==> src/rtl/seg7_pkg.sv <==
// Shared constants and types for the two-digit 7-segment scan driver.
// Segment patterns are active-high, bit6..bit0 = a..g.
package seg7_pkg;

  localparam logic [6:0] SEG_ZERO = 7'b1111110;
  localparam logic [6:0] SEG_OFF  = 7'b0000000;

  typedef enum logic [1:0] {
    PH_BLANK,
    PH_ON,
    PH_OFF
  } phase_t;

  typedef logic digit_t;

endpackage

==> src/rtl/seg7_slot_timer.sv <==
// Slot counter, digit select and per-slot BLANK/ON/OFF phase FSM.
// Phase is valid in the same cycle as its slot_cnt; ON length is fixed per slot from i_dim.
module seg7_slot_timer
  import seg7_pkg::*;
#(
  parameter int DIV   = 50000,
  parameter int BLANK = 500
) (
  input  logic       clk,
  input  logic       rst,
  input  logic [2:0] i_dim,
  output phase_t     o_phase,
  output digit_t     o_sel,
  output logic       o_boundary,
  output logic       o_slot_start
);

  localparam int CW      = $clog2(DIV);
  localparam int ON_UNIT = (DIV - BLANK) / 8;

  logic [CW-1:0] r_slot_cnt;
  logic [CW-1:0] r_on_len;
  digit_t        r_sel;
  phase_t        r_phase;
  phase_t        w_phase_nxt;
  logic          w_slot_end;
  logic          w_slot_start;
  logic [CW-1:0] w_on_len_nxt;
  logic [CW-1:0] w_on_end;

  assign w_slot_end   = (r_slot_cnt == CW'(DIV - 1));
  assign w_slot_start = (r_slot_cnt == '0);
  // dim==7 stretches ON to the end of the slot so OFF never appears.
  assign w_on_len_nxt = (i_dim == 3'd7) ? CW'(DIV - BLANK)
                                        : CW'(ON_UNIT * (int'(i_dim) + 1));
  assign w_on_end     = CW'(BLANK - 1) + r_on_len;

  always_ff @(posedge clk) begin
    if (rst) begin
      r_slot_cnt <= '0;
      r_sel      <= 1'b0;
      r_on_len   <= CW'(ON_UNIT);
    end else begin
      if (w_slot_start) r_on_len <= w_on_len_nxt;
      if (w_slot_end) begin
        r_slot_cnt <= '0;
        r_sel      <= ~r_sel;
      end else begin
        r_slot_cnt <= r_slot_cnt + 1'b1;
      end
    end
  end

  always_ff @(posedge clk) begin
    if (rst) r_phase <= PH_BLANK;
    else     r_phase <= w_phase_nxt;
  end

  always_comb begin
    w_phase_nxt = r_phase;
    if (w_slot_end) begin
      w_phase_nxt = PH_BLANK;
    end else begin
      case (r_phase)
        PH_BLANK: if (r_slot_cnt == CW'(BLANK - 1)) w_phase_nxt = PH_ON;
        PH_ON:    if (r_slot_cnt == w_on_end)       w_phase_nxt = PH_OFF;
        PH_OFF:   w_phase_nxt = PH_OFF;
        default:  w_phase_nxt = PH_BLANK;
      endcase
    end
  end

  always_comb begin
    o_phase      = r_phase;
    o_sel        = r_sel;
    o_boundary   = w_slot_end & r_sel;
    o_slot_start = w_slot_start;
  end

endmodule

==> src/rtl/seg7_scan_driver.sv <==
// Two-digit multiplexed 7-segment pin driver with frame-synchronous double buffering.
// All pins registered (1-cycle latency); polarity applied only at the output register.
module seg7_scan_driver
  import seg7_pkg::*;
#(
  parameter int DIV            = 50000,
  parameter int BLANK          = 500,
  parameter int SEG_ACTIVE_LOW = 1,
  parameter int DIG_ACTIVE_LOW = 1
) (
  input  logic       clk,
  input  logic       rst,
  input  logic [6:0] seg_lo,
  input  logic [6:0] seg_hi,
  input  logic       load,
  input  logic       lz_blank,
  input  logic [2:0] dim,
  output logic [6:0] seg_out,
  output logic [1:0] dig_en,
  output logic       frame_done
);

  localparam logic       SEG_INV  = (SEG_ACTIVE_LOW != 0);
  localparam logic       DIG_INV  = (DIG_ACTIVE_LOW != 0);
  localparam logic [6:0] SEG_IDLE = {7{SEG_INV}};
  localparam logic [1:0] DIG_IDLE = {2{DIG_INV}};

  phase_t     w_phase;
  digit_t     w_sel;
  logic       w_boundary;
  logic       w_slot_start;
  logic [6:0] w_seg_ah;
  logic [1:0] w_dig_ah;

  logic [6:0] r_shadow_lo, r_shadow_hi;
  logic [6:0] r_active_lo, r_active_hi;
  logic       r_pending;
  logic       r_lz;
  logic [6:0] r_seg_out;
  logic [1:0] r_dig_en;
  logic       r_frame_done;

  seg7_slot_timer #(
    .DIV   (DIV),
    .BLANK (BLANK)
  ) u_timer (
    .clk          (clk),
    .rst          (rst),
    .i_dim        (dim),
    .o_phase      (w_phase),
    .o_sel        (w_sel),
    .o_boundary   (w_boundary),
    .o_slot_start (w_slot_start)
  );

  // A load landing on the boundary skips the shadow and is shown next frame.
  always_ff @(posedge clk) begin
    if (rst) begin
      r_shadow_lo <= SEG_OFF;
      r_shadow_hi <= SEG_OFF;
      r_active_lo <= SEG_OFF;
      r_active_hi <= SEG_OFF;
      r_pending   <= 1'b0;
      r_lz        <= 1'b0;
    end else begin
      if (w_slot_start) r_lz <= lz_blank;
      if (w_boundary) begin
        if (load) begin
          r_active_lo <= seg_lo;
          r_active_hi <= seg_hi;
        end else if (r_pending) begin
          r_active_lo <= r_shadow_lo;
          r_active_hi <= r_shadow_hi;
        end
        r_pending <= 1'b0;
      end else if (load) begin
        r_shadow_lo <= seg_lo;
        r_shadow_hi <= seg_hi;
        r_pending   <= 1'b1;
      end
    end
  end

  always_comb begin
    w_seg_ah = SEG_OFF;
    w_dig_ah = 2'b00;
    if (w_phase == PH_ON) begin
      if (w_sel) begin
        w_dig_ah = 2'b10;
        w_seg_ah = (r_lz && (r_active_hi == SEG_ZERO)) ? SEG_OFF : r_active_hi;
      end else begin
        w_dig_ah = 2'b01;
        w_seg_ah = r_active_lo;
      end
    end
  end

  always_ff @(posedge clk) begin
    if (rst) begin
      r_seg_out    <= SEG_IDLE;
      r_dig_en     <= DIG_IDLE;
      r_frame_done <= 1'b0;
    end else begin
      r_seg_out    <= w_seg_ah ^ SEG_IDLE;
      r_dig_en     <= w_dig_ah ^ DIG_IDLE;
      r_frame_done <= w_boundary;
    end
  end

  assign seg_out    = r_seg_out;
  assign dig_en     = r_dig_en;
  assign frame_done = r_frame_done;

endmodule

==> config.mk <==
export PLATFORM = asap7
export DESIGN_NAME = seg7_scan_driver
export DESIGN_NICKNAME = d
export VERILOG_FILES = /design/src/rtl/seg7_pkg.sv /design/src/rtl/seg7_slot_timer.sv /design/src/rtl/seg7_scan_driver.sv
export SDC_FILE = /design/constraint.sdc
export NUM_CORES = 1
export LEC_CHECK = 0
export ABC_AREA = 1
export BUFFER_PORTS_ARGS = -buffer_cell BUFx3_ASAP7_75t_R
export CAP_MARGIN = 15
export CORE_MARGIN = 1
export CORE_UTILIZATION = 40
export CORNER = WC
export DETAILED_ROUTE_END_ITERATION = 16
export PLACE_DENSITY = 0.63
export SYNTH_ARGS = -nofsm -noshare
export SYNTH_HDL_FRONTEND = slang
export SYNTH_SLANG_ARGS = --single-unit
==> constraint.sdc <==
# times in ps, capacitances in fF
create_clock -name clk -period 540 [get_ports clk]
set_clock_uncertainty 5 [all_clocks]
set_input_delay 54 -clock clk [delete_from_list [all_inputs] [get_ports clk]]
set_output_delay 54 -clock clk [all_outputs]
set_load 5 [all_outputs]
# Word-level counts from Yosys, hierarchy flattened
# Cells that the tools add are included.
# op_classes
addsub	3
multipliers	1
n_eq_ne	9
muxes	13
n_bitwise	5
reduce_logical	9
# ops
operator	count
$mux W7	7
$mul A14 B32 Y16 const A	1
$add A16 B1 Y16 const B	1
$add A9 B16 Y16 const A	1
$eq A16 B16 Y1	1
$eq A16 B16 Y1 const B	1
$eq A16 B9 Y1 const B	1
$logic_not A16 Y1	1
$mux W16	1
$mux W2	4
$eq A7 B7 Y1 const B	1
$not A7 Y7	1
$pmux W2 S3	1
$reduce_and A2 Y1	3
$add A3 B1 Y4 const B	1
$ne A2 B1 Y1 const B	2
$reduce_or A2 Y1	2
$eq A3 B3 Y1 const B	1
$eq A2 B1 Y1 const B	1
$eq A2 B2 Y1 const B	1
$logic_not A2 Y1	1
$not A1 Y1	2
$not A2 Y2	1
$reduce_bool A2 Y1	1
2 further kinds	2
# totals
reg_bits	75
in_bits	21
output_inout_bits	10
word_cells	53

# Longest topological paths before layout
# Gate-level depths: netlist (run 1).
# logic_depth
ltp_word	6
mapped_depth	10
mapped_depth_nobuf	10

# Cells and area by module
# From an unflattened synthesis (run 1), not the netlist that was laid out.
# hier_totals
cells_unflattened	459
area_unflattened_um2	58.378
# modules_own_cells
mod	n_inst	cells_each	area_each_um2	seq_area_each_um2
seg7_scan_driver	1	223	30.297	11.664
seg7_slot_timer	1	236	28.081	8.456

# Least setup slack after synthesis (run 1)
# Ideal clock, no wire load.
# synth_path
path_type	register to register
start	register u_timer.r_slot_cnt[0]
end	register r_active_hi[2]
setup_time_ps	30.0
arrival_time_ps	391.6
required_time_ps	505.0
path_slack_ps	113.3
stages_incl_launch_ff	10
n_path_buf	1
synth_period_minus_slack_ps	426.7
path_cell_list	DFFHQNx1 OR3x2 NOR2x2 AND2x4 NAND2x2 NOR2x2 AND2x4 BUFx6f OAI21x1 NOR2x2
# synth_via
elab_chain_len	3
# synth_rtl
item	line	rtl
start: declaration	seg7_slot_timer.sv:21	logic [CW-1:0] r_slot_cnt;
start signal: assignment	seg7_slot_timer.sv:49	r_slot_cnt <= r_slot_cnt + 1'b1;
$eq A16 B16 Y1	seg7_slot_timer.sv:31	assign w_slot_end = (r_slot_cnt == CW'(DIV - 1));
$and A1 B1 Y1	seg7_slot_timer.sv:76	o_boundary = w_slot_end & r_sel;
$reduce_and A2 Y1 (no line)	n/a	
end signal: assignment	seg7_scan_driver.sv:70	r_active_hi <= seg_hi;
end signal: assignment	seg7_scan_driver.sv:73	r_active_hi <= r_shadow_hi;
end: declaration	seg7_scan_driver.sv:36	logic [6:0] r_active_lo, r_active_hi;
# No other way between the ends.
# A chain may end at the register's enable or synchronous reset.

# Worst setup path after layout (run 1)
# layout_path
start	register u_timer.r_slot_cnt[0]
end	register r_shadow_lo[4]
# layout_via
elab_chain_len	4
# layout_rtl
item	line	rtl
$eq A16 B16 Y1	seg7_slot_timer.sv:31	
$and A1 B1 Y1	seg7_slot_timer.sv:76	
$not A1 Y1 (no line)	n/a	
$reduce_and A2 Y1 (no line)	n/a	
end signal: assignment	seg7_scan_driver.sv:77	r_shadow_lo <= seg_lo;
end: declaration	seg7_scan_driver.sv:35	logic [6:0] r_shadow_lo, r_shadow_hi;
# No other way between the ends.

==> results by group, run 1 <==
Floorplan
  – Die W: 13.9 um
  – Initial Utilization: 0.412
  – Placement Rows: 43
  – Die area: 194 sq um
  – Die Y: 13.9 um
  – Core area: 138 sq um
  – # IOs: 31

Timing
  – Fin Hold WS: 9.05 ps
  – Pins Over Slew Limit: 0
  – Fmax: 2.16 GHz
  – Final setup margin: 78.1 ps
  – Setup violations, final: 0
  – Min Tclk post-route: 462 ps
  – RSZ-0062 raised after global routing: no
  – Slew HR: 0.411
  – Setup TNS: 0 ps
  – Worst-Margin Slew: 188 ps
  – Tcrit/Tclk final: 0.855
  – Hold Fails Final Rpt: 0

Yosys
  – Area of the mapped netlist: 56.8 sq um
  – YS warnings: 1
  – FFs w/ async S/R, synth: 0
  – Syn Nets: 476
  – Sequential fraction of the synthesis area: 0.354
  – Synth Register Bits: 69
  – Post-synthesis average cell area: 0.125 sq um
  – Post-Syn Instances: 455
  – Number of library cell types mapped by synthesis: 33
  – Most used flip-flop cell after synthesis: DFFHQNx1

CTS
  – Post-CTS setup buffers: 0
  – Hold Buf Count CTS: 10
  – Sink Count: 69
  – H-tree levels: 3
  – Skew-Pair Late Insertion Delay: 91 ps
  – Clock Path Buffers: 2
  – CTS buffer count: 9
  – Clock transition at path regs: 33 ps
  – TritonCTS clock tree: done
  – Root Buffer: BUFx4
  – Post-cts resize count: 0

Run
  – Max-cap violations: 0

Detailed routing
  – Via count: 3620
  – Vias/cell: 6.17
  – Wire per inst: 1.56 um
  – 1st-pass router iterations: 3
  – DRT iter0 DRCs: 46
  – Drt total wl: 915 um
  – WL M3: 442 um
  – Drt drc: 0
  – WL M2: 397 um
  – Routed wl M4: 48 um
  – DRT antenna net count: 0

Worst setup path
  – Critical path type: reg2reg
  – Crit start category: flip-flop
  – CP required: 601 ps
  – Crit path DAT: 523 ps
  – Crit-path max FO: 28
  – Reg-to-Reg Start: u_timer.r_slot_cnt[0]$_SDFF_PP0_
  – Setup slack, reg-to-reg: 78 ps
  – Worst Reg-to-Reg Cells: 8
  – CP Capture Type: flip-flop
  – R2r endpoint: r_shadow_lo[4]$_SDFFE_PP0P_

Global route
  – Layer with the highest usage: M2
  – Vias in the first global route: 3447
  – Grt ovf: 0
  – M3 GRT Util: 0.117
  – M4 Usage GRT: 0.0189
  – Pin count of the biggest net entering global routing: 29
  – Global-route wire length before repair: 1550 um
  – M2 Track Usage GR: 0.142
  – GRT Resource Usage Total: 0.0619

Finish
  – Synth-to-Final Area Change: 12.6%
  – Diodes inserted: 0
  – Final Cell Area: 64.0 sq um
  – Fraction of layout cells with a size suffix above 1: 0.307
  – Final core occ: 0.464
  – Nets: 517
  – Seq. cell area: 20.1 sq um
  – Area occupied by multi-input gates: 31.2 sq um
  – Non-filler instance count after layout: 587
  – Filler cells: 706

Power and ir drop
  – Final Power: 0.280 mW
  – PD cells: 4380 nW/um^2
  – Maximum vdd drop: 0.00196 V
  – Pleak: 784 nW

Min path
  – Class of the tightest hold or removal check: in2reg
  – Hold Path Depth: 3
  – WHS Endpoint: u_timer.r_on_len[12]$_SDFFE_PP1P_
  – Hold_sp: dim[1]

Placed design
  – Routability cong.: 0.516
  – Quantity of I/O buffers inserted on ports: 30
  – Area after DPL: 60.4 sq um
  – HPWL after DPL: 694 um
  – Placed cells: 555
  – Pre-CTS WS: 84.9 ps

Outcome
  – Status: finished clean
-- power breakdown --
part           internal [mW]  total (mW)  switching (mW)  leakage (nW)
clock network         0.0665       0.108          0.0414          44.6
registers              0.124       0.128         0.00444           190
logic                 0.0220      0.0440          0.0215           549
total                  0.212       0.280          0.0674           784
-- layer usage --
layer | part of all wire | vias up
M3 | 0.48 | 124
M1 | - | 1554
M2 | 0.43 | 1915
M5 | 0.030 | 0
M6 | 0 | 0
M7 | 0 | -
M4 | 0.052 | 27
-- critical path, cell delays in order (launching register included) --
cell	delay, ps
DFFHQNx1	107
OR3x2	52
NOR2x2	27
AND2x4	39
NAND2x2	26
NOR2x2	29
BUFx5	67
OR3x1	57
AOI21x1	19
-- placed cells by master (no fill, tap or decap), types with 2 or more instances in the layout --
cell type   n
INVx1      69
DFFHQNx1   69
NAND2x1    38
BUFx3      30
NOR2x1     28
AOI21x1    27
OA21x2     26
BUFx2      26
OAI21x1    25
OR3x1      24
AO21x1     23
AND3x1     21
XOR2x2     13
NOR2x2     12
AND3x4      9
BUFx4       9
AND2x2      8
AOI22x1     6
INVx2       5
AND4x1      4
OR4x1       4
NAND3x1     4
XNOR2x2     4
AND2x4      2
AND5x1      2
OR5x1       2
BUFx4f      2
BUFx24      2
-- how the worst max path moves through the flow --
stage / from / endpoint / cells past startpoint
floorplan: u_timer.r_slot_cnt[0]$_SDFF_PP0_ / r_active_hi[2]$_SDFFE_PP0P_ / 9
global route: u_timer.r_slot_cnt[0]$_SDFF_PP0_ / r_shadow_hi[5]$_SDFFE_PP0P_ / 8
global placement: u_timer.r_slot_cnt[0]$_SDFF_PP0_ / r_active_hi[2]$_SDFFE_PP0P_ / 8
finish: u_timer.r_slot_cnt[0]$_SDFF_PP0_ / r_shadow_lo[4]$_SDFFE_PP0P_ / 8
CTS: u_timer.r_slot_cnt[0]$_SDFF_PP0_ / r_active_hi[2]$_SDFFE_PP0P_ / 8
detailed placement: u_timer.r_slot_cnt[0]$_SDFF_PP0_ / r_active_hi[2]$_SDFFE_PP0P_ / 8
-- sequential cells by signal, summed over array words and instances, names as in the netlist --
name and cells:
r_shadow_lo 7, r_pending 1, u_timer.o_sel 1, u_timer.r_on_len 10, dig_en 2, r_active_lo 7
r_lz 1, seg_out 7, r_active_hi 7, u_timer.r_slot_cnt 16, r_shadow_hi 7, frame_done 1
u_timer.o_phase 2
-- cell type report --
type | count | share of cell area
clock buffer | 16 | 0.0371
inverter | 74 | 0.0517
multi-input combinational | 287 | 0.487
sequential | 69 | 0.314
tap | 86 | 0.0392
timing repair buffer | 55 | 0.0702
-- Yosys cell counts, types with 6 or more instances --
library cell  instances  area, sq um
INVx1                70         3.06
DFFHQNx1             69         20.1
NAND2x1              38         3.32
NOR2x1               28         2.45
AOI21x1              27         3.15
OA21x2               26         2.65
OAI21x1              25         2.92
OR3x1                24         2.10
AO21x1               23         2.01
AND3x1               21         1.84
BUFx2                18         1.31
XOR2x2               13         2.08
NOR2x2               12         1.75
AND3x4                9         1.84
AND2x2                8        0.700
AOI22x1               6        0.875
-- kinds of logic after synthesis --
| logic type | after synthesis | share of synthesized area |
|---|---|---|
| and+or+nand+nor | 162 | 0.294 |
| xor gates and xnor gates | 17 | 0.0480 |
| DFF | 69 | 0.354 |
| AOI/OAI and AO/OA | 108 | 0.207 |
| buffers and inverters | 99 | 0.0975 |
Power figures use the tool's default switching activity.
==> inputs of run 2 (changes only) <==
--- a/config.mk
+++ b/config.mk
@@ -13,6 +13,7 @@
 export CORNER = WC
 export DETAILED_ROUTE_END_ITERATION = 16
 export PLACE_DENSITY = 0.63
+export REMOVE_ABC_BUFFERS = 1
 export SYNTH_ARGS = -nofsm -noshare
 export SYNTH_HDL_FRONTEND = slang
 export SYNTH_SLANG_ARGS = --single-unit
==> results by group, run 2 (synthesized netlist as in run 1, its figures left out) <==
Placed design
  – HPWL after DPL: 710 um (was 694 um)
  – Quantity of I/O buffers inserted on ports: 30 (unchanged)
  – Pre-CTS WS: 64.3 ps (was 84.9 ps)
  – Routability cong.: 0.512 (was 0.516)

Detailed routing
  – Vias/cell: 6.31 (was 6.17)
  – Via count: 3683 (was 3620)
  – DRT iter0 DRCs: 88 (was 46)
  – Wire per inst: 1.60 um (was 1.56 um)
  – DRT antenna net count: 0 (unchanged)
  – 1st-pass router iterations: 4 (was 3)
  – Drt drc: 0 (unchanged)
  – Drt total wl: 937 um (was 915 um)

Worst setup path
  – Most used cell along the critical path: NOR2x2 (unchanged)
  – Slowest Stage Delay on Critical Path: 105 ps (was 107 ps)
  – Setup slack, reg-to-reg: 61 ps (was 78 ps)
  – Crit start category: flip-flop (unchanged)
  – Crit path from: u_timer.r_slot_cnt[1]$_SDFF_PP0_ (was u_timer.r_slot_cnt[0]$_SDFF_PP0_)
  – Worst-path cell chain: OR3x2, NOR2x2, AND2x4, NAND2x2, NOR2x2, BUFx3, AND3x1, NOR2x2 (was OR3x2, NOR2x2, AND2x4, NAND2x2, NOR2x2, BUFx5, OR3x1, AOI21x1)
  – CP max stage cell: DFFHQNx1 (unchanged)
  – Crit-path max FO: 27 (was 28)
  – Critical path type: reg2reg (unchanged)
  – CP Capture Type: flip-flop (unchanged)
  – Worst Reg-to-Reg Cells: 8 (unchanged)
  – Reg-to-Reg Start: u_timer.r_slot_cnt[1]$_SDFF_PP0_ (was u_timer.r_slot_cnt[0]$_SDFF_PP0_)
  – Crit path DAT: 561 ps (was 523 ps)
  – CP required: 622 ps (was 601 ps)

Min path
  – Class of the tightest hold or removal check: in2reg (unchanged)
  – Hold Path Depth: 4 (was 3)
  – Hold_sp: seg_lo[6] (was dim[1])

Floorplan
  – Die area: 194 sq um (unchanged)
  – # IOs: 31 (unchanged)
  – Die Y: 13.9 um (unchanged)
  – Placement Rows: 43 (unchanged)
  – Core area: 138 sq um (unchanged)
  – Die W: 13.9 um (unchanged)
  – Initial Utilization: 0.412 (unchanged)

Global route
  – Pin count of the biggest net entering global routing: 43 (was 29)
  – GRT Resource Usage Total: 0.0616 (was 0.0619)
  – Vias in the first global route: 3319 (was 3447)
  – Global-route wire length before repair: 1520 um (was 1550 um)
  – Grt ovf: 0 (unchanged)

Power and ir drop
  – PD cells: 4000 nW/um^2 (was 4380 nW/um^2)
  – Maximum vdd drop: 0.00163 V (was 0.00196 V)
  – Pleak: 763 nW (was 784 nW)

Timing
  – Min Tclk post-route: 479 ps (was 462 ps)
  – Final setup margin: 61.1 ps (was 78.1 ps)
  – Tcrit/Tclk final: 0.887 (was 0.855)
  – Worst-Margin Slew: 248 ps (was 188 ps)
  – Setup TNS: 0 ps (unchanged)
  – RSZ-0062 raised after global routing: no (unchanged)
  – Hold Fails Final Rpt: 0 (unchanged)
  – Fmax: 2.09 GHz (was 2.16 GHz)
  – Pins Over Slew Limit: 0 (unchanged)
  – Setup violations, final: 0 (unchanged)
  – Slew HR: 0.226 (was 0.411)

CTS
  – Sink Count: 69 (unchanged)
  – Root Buffer: BUFx4 (unchanged)
  – CTS buffer count: 9 (unchanged)
  – Skew-Pair Late Insertion Delay: 91 ps (about the same)
  – TritonCTS clock tree: done (unchanged)
  – H-tree levels: 3 (unchanged)
  – Clock Path Buffers: 2 (unchanged)
  – Clock transition at path regs: 32 ps (was 33 ps)

Finish
  – Biggest regs: u_timer.r_slot_cnt (16), u_timer.r_on_len (10) (unchanged)
  – Fraction of layout cells with a size suffix above 1: 0.303 (was 0.307)
  – Biggest register: u_timer.r_slot_cnt (unchanged)
  – Synth-to-Final Area Change: 10.9% (was 12.6%)
  – Final core occ: 0.457 (was 0.464)
  – Largest register FFs: 16 (unchanged)
  – Nets: 515 (was 517)
  – Commonest non-fill, non-tap cells in the layout: INVx1 (69), DFFHQNx1 (69), NAND2x1 (38) (unchanged)
  – Diodes inserted: 0 (unchanged)

Outcome
  – Status: finished clean (unchanged)

Run
  – Max-cap violations: 0 (unchanged)
[run 2: cell types whose count changed in the layout (fill, tap and decap cells not counted)]
cell,previous run,this run
BUFx5,1,0
BUFx24,2,0
BUFx2,26,24
BUFx4f,2,3
BUFx3,30,31
[run 2: final timing paths]
path                                      end
setup / recovery  r_active_hi[2]$_SDFFE_PP0P_
hold / removal    r_shadow_lo[6]$_SDFFE_PP0P_
setup reg to reg  r_active_hi[2]$_SDFFE_PP0P_
hold reg to reg         seg_out[6]$_SDFF_PP1_
[run 2: critical path, delay by kind of cell (launching register included)]
| kind | cells | cell delay [ps] |
|---|---|---|
| buffers and inverters | 1 | 80 |
| flip-flops | 1 | 105 |
| AND/OR/NAND/NOR | 7 | 279 |
[run 2: final cells by class]
| class | instances | area [sq um] |
|---|---|---|
| tap | 86 | 2.51 |
| multi-input combinational | 287 | 31.2 |
| sequential | 69 | 20.1 |
| timing repair buffer | 53 | 4.32 |
| inverter | 74 | 3.31 |
| fill | 739 | 74.9 |
| clock buffer | 15 | 1.62 |
[run 2: per-stage QoR]
stage               cells  cell area (sq um)  hold WS (ps)  total power, mW
CTS                   574               62.3        0.0832            0.253
finish                584               63.1          4.20            0.252
detailed placement    556               60.5          87.1            0.176
floorplan             430               54.6          40.3            0.166
global placement      556               60.5          86.1            0.175
global route          584               63.1         0.148            0.260
[run 2: what timing repair did]
action	4_1_cts	5_1_grt
gates resized for setup	0	0
hold endpoints to repair	4	10
setup buffers	0	0
hold buffers	3	10
[run 2: where the power goes]
group          internal, mW  total [mW]  switching [mW]
sequential            0.124       0.128         0.00432
clock                0.0401      0.0800          0.0399
combinational        0.0219      0.0443          0.0219
total                 0.186       0.252          0.0661
[run 2: layer usage]
metal  track usage  up-vias  share of wire  wire [um]
M1               -     1549              -          -
M2           0.146     1975           0.44        413
M3           0.109      128           0.46        432
M4          0.0195       31          0.059         55
M5          0.0295        0          0.037         35
M6               0        0              0          0
M7               0        -              0          0
==> inputs of run 3 (changes only) <==
==> constraint.sdc (replaced) <==
# times in ps, capacitances in fF
create_clock -name clk -period 600 [get_ports clk]
set_clock_uncertainty 5 [all_clocks]
set_input_delay 60 -clock clk [delete_from_list [all_inputs] [get_ports clk]]
set_output_delay 60 -clock clk [all_outputs]
set_load 5 [all_outputs]
==> results by group, run 3 (synthesized netlist as in run 1, its figures left out) <==
Floorplan
  – Die area: 194 sq um (unchanged)
  – # IOs: 31 (unchanged)
  – Core area: 138 sq um (unchanged)
  – Initial Utilization: 0.412 (unchanged)
  – Die W: 13.9 um (unchanged)
  – Die Y: 13.9 um (unchanged)
  – Placement Rows: 43 (unchanged)

Placed design
  – Routability cong.: 0.508 (was 0.512)
  – Area after DPL: 60.2 sq um (was 60.5 sq um)
  – HPWL after DPL: 705 um (was 710 um)
  – Quantity of I/O buffers inserted on ports: 30 (unchanged)

Power and ir drop
  – Maximum vdd drop: 0.00112 V (was 0.00163 V)
  – Pleak: 747 nW (was 763 nW)
  – PD cells: 3650 nW/um^2 (was 4000 nW/um^2)

Finish
  – Nets: 499 (was 515)
  – Biggest register: u_timer.r_slot_cnt (unchanged)
  – Fraction of layout cells with a size suffix above 1: 0.282 (was 0.303)
  – Diodes inserted: 0 (unchanged)
  – Biggest regs: u_timer.r_slot_cnt (16), u_timer.r_on_len (10) (unchanged)
  – Synth-to-Final Area Change: 8.95% (was 10.9%)
  – Largest register FFs: 16 (unchanged)
  – Final Cell Area: 61.9 sq um (was 63.1 sq um)
  – Commonest non-fill, non-tap cells in the layout: INVx1 (69), DFFHQNx1 (69), NAND2x1 (38) (unchanged)

Worst setup path
  – Crit path from: u_timer.r_slot_cnt[0]$_SDFF_PP0_ (was u_timer.r_slot_cnt[1]$_SDFF_PP0_)
  – CP Capture Type: flip-flop (unchanged)
  – Crit path DAT: 608 ps (was 561 ps)
  – Setup slack, reg-to-reg: 72 ps (was 61 ps)
  – CP required: 680 ps (was 622 ps)
  – Crit start category: flip-flop (unchanged)
  – R2r endpoint: r_active_hi[2]$_SDFFE_PP0P_ (unchanged)
  – Worst Reg-to-Reg Cells: 8 (unchanged)
  – Critical path type: reg2reg (unchanged)
  – Crit-path max FO: 21 (was 27)
  – CP endpoint: r_active_hi[2]$_SDFFE_PP0P_ (unchanged)
  – Reg-to-Reg Start: u_timer.r_slot_cnt[0]$_SDFF_PP0_ (was u_timer.r_slot_cnt[1]$_SDFF_PP0_)

Detailed routing
  – Drt total wl: 915 um (was 937 um)
  – Vias/cell: 6.26 (was 6.31)
  – Drt drc: 0 (unchanged)
  – 1st-pass router iterations: 2 (was 4)
  – Wire per inst: 1.61 um (was 1.60 um)
  – DRT antenna net count: 0 (unchanged)
  – DRT iter0 DRCs: 67 (was 88)
  – Via count: 3561 (was 3683)

Timing
  – Fmax: 1.89 GHz (was 2.09 GHz)
  – Slew HR: 0.210 (was 0.226)
  – Setup violations, final: 0 (unchanged)
  – Fin Hold WS: 8.28 ps (was 4.20 ps)
  – Hold Fails Final Rpt: 0 (unchanged)
  – Min Tclk post-route: 528 ps (was 479 ps)
  – Tcrit/Tclk final: 0.880 (was 0.887)
  – Pins Over Slew Limit: 0 (unchanged)
  – RSZ-0062 raised after global routing: no (unchanged)
  – Worst-Margin Slew: 253 ps (was 248 ps)
  – Setup TNS: 0 ps (unchanged)

Global route
  – Global-route wire length before repair: 1540 um (was 1520 um)
  – Pin count of the biggest net entering global routing: 43 (unchanged)
  – Vias in the first global route: 3413 (was 3319)
  – Grt ovf: 0 (unchanged)
  – GRT Resource Usage Total: 0.0618 (was 0.0616)

CTS
  – TritonCTS clock tree: done (unchanged)
  – Post-CTS setup buffers: 0 (unchanged)
  – CTS buffer count: 9 (unchanged)
  – Post-cts resize count: 0 (unchanged)
  – Skew-Pair Late Insertion Delay: 91 ps (about the same)
  – Root Buffer: BUFx4 (unchanged)
  – Clock transition at path regs: 34 ps (was 32 ps)
  – Hold Buf Count CTS: 1 (was 3)
  – Sink Count: 69 (unchanged)
  – H-tree levels: 3 (unchanged)
  – Clock Path Buffers: 2 (unchanged)

Run
  – Max-cap violations: 0 (unchanged)

Outcome
  – Status: finished clean (unchanged)

Min path
  – Class of the tightest hold or removal check: in2reg (unchanged)
  – Hold_sp: dim[0] (was seg_lo[6])
-- run 3: layout make-up --
class	count	area, sq um
well taps	86	2.51
repair buffers	37	3.13
clock inverters	2	0.175
inverters	74	3.31
flip-flops and latches	69	20.1
multi-input cells	287	31.2
fillers	718	76.0
clock buffers	14	1.50
-- run 3: critical path: stages (launching register included) --
cell	delay, ps
DFFHQNx1	109
OR3x2	79
NOR2x2	29
AND2x4	37
NAND2x2	19
NOR2x2	46
BUFx2	100
AND3x1	71
NOR2x2	21
-- run 3: layer usage --
layer	global-route usage	vias to the layer above	wire, um
M7	0	-	0
M6	0	0	0
M5	0.0270	0	34
M4	0.0193	29	42
M3	0.116	99	433
M2	0.140	1915	404
M1	-	1518	-
-- run 3: worst min-delay path by stage --
| stage | end | slack, ps | cells past startpoint |
|---|---|---|---|
| global placement | seg_out[5]$_SDFF_PP1_ | 86 | 2 |
| global route | u_timer.r_on_len[5]$_SDFFE_PP1P_ | 2 | 3 |
| finish | u_timer.r_on_len[5]$_SDFFE_PP1P_ | 8 | 3 |
| floorplan | r_shadow_hi[0]$_SDFFE_PP0P_ | 46 | 1 |
| detailed placement | seg_out[6]$_SDFF_PP1_ | 87 | 2 |
| CTS | u_timer.r_on_len[5]$_SDFFE_PP1P_ | 5 | 3 |
-- run 3: through the flow --
| stage | utilization | worst slack (ps) | std cells | total power, mW |
|---|---|---|---|---|
| finish | 0.449 | 72.1 | 569 | 0.226 |
| global route | 0.449 | 47.1 | 569 | 0.234 |
| detailed placement | 0.436 | 81.3 | 552 | 0.158 |
| CTS | 0.449 | 71.0 | 569 | 0.228 |
| floorplan | - | 99.6 | 430 | 0.149 |
| global placement | 0.436 | 89.9 | 552 | 0.158 |
-- run 3: where the power goes --
part,internal [mW],switching (mW)
clock,0.0351,0.0374
combinational,0.0186,0.0188
sequential,0.111,0.00434
total,0.165,0.0606
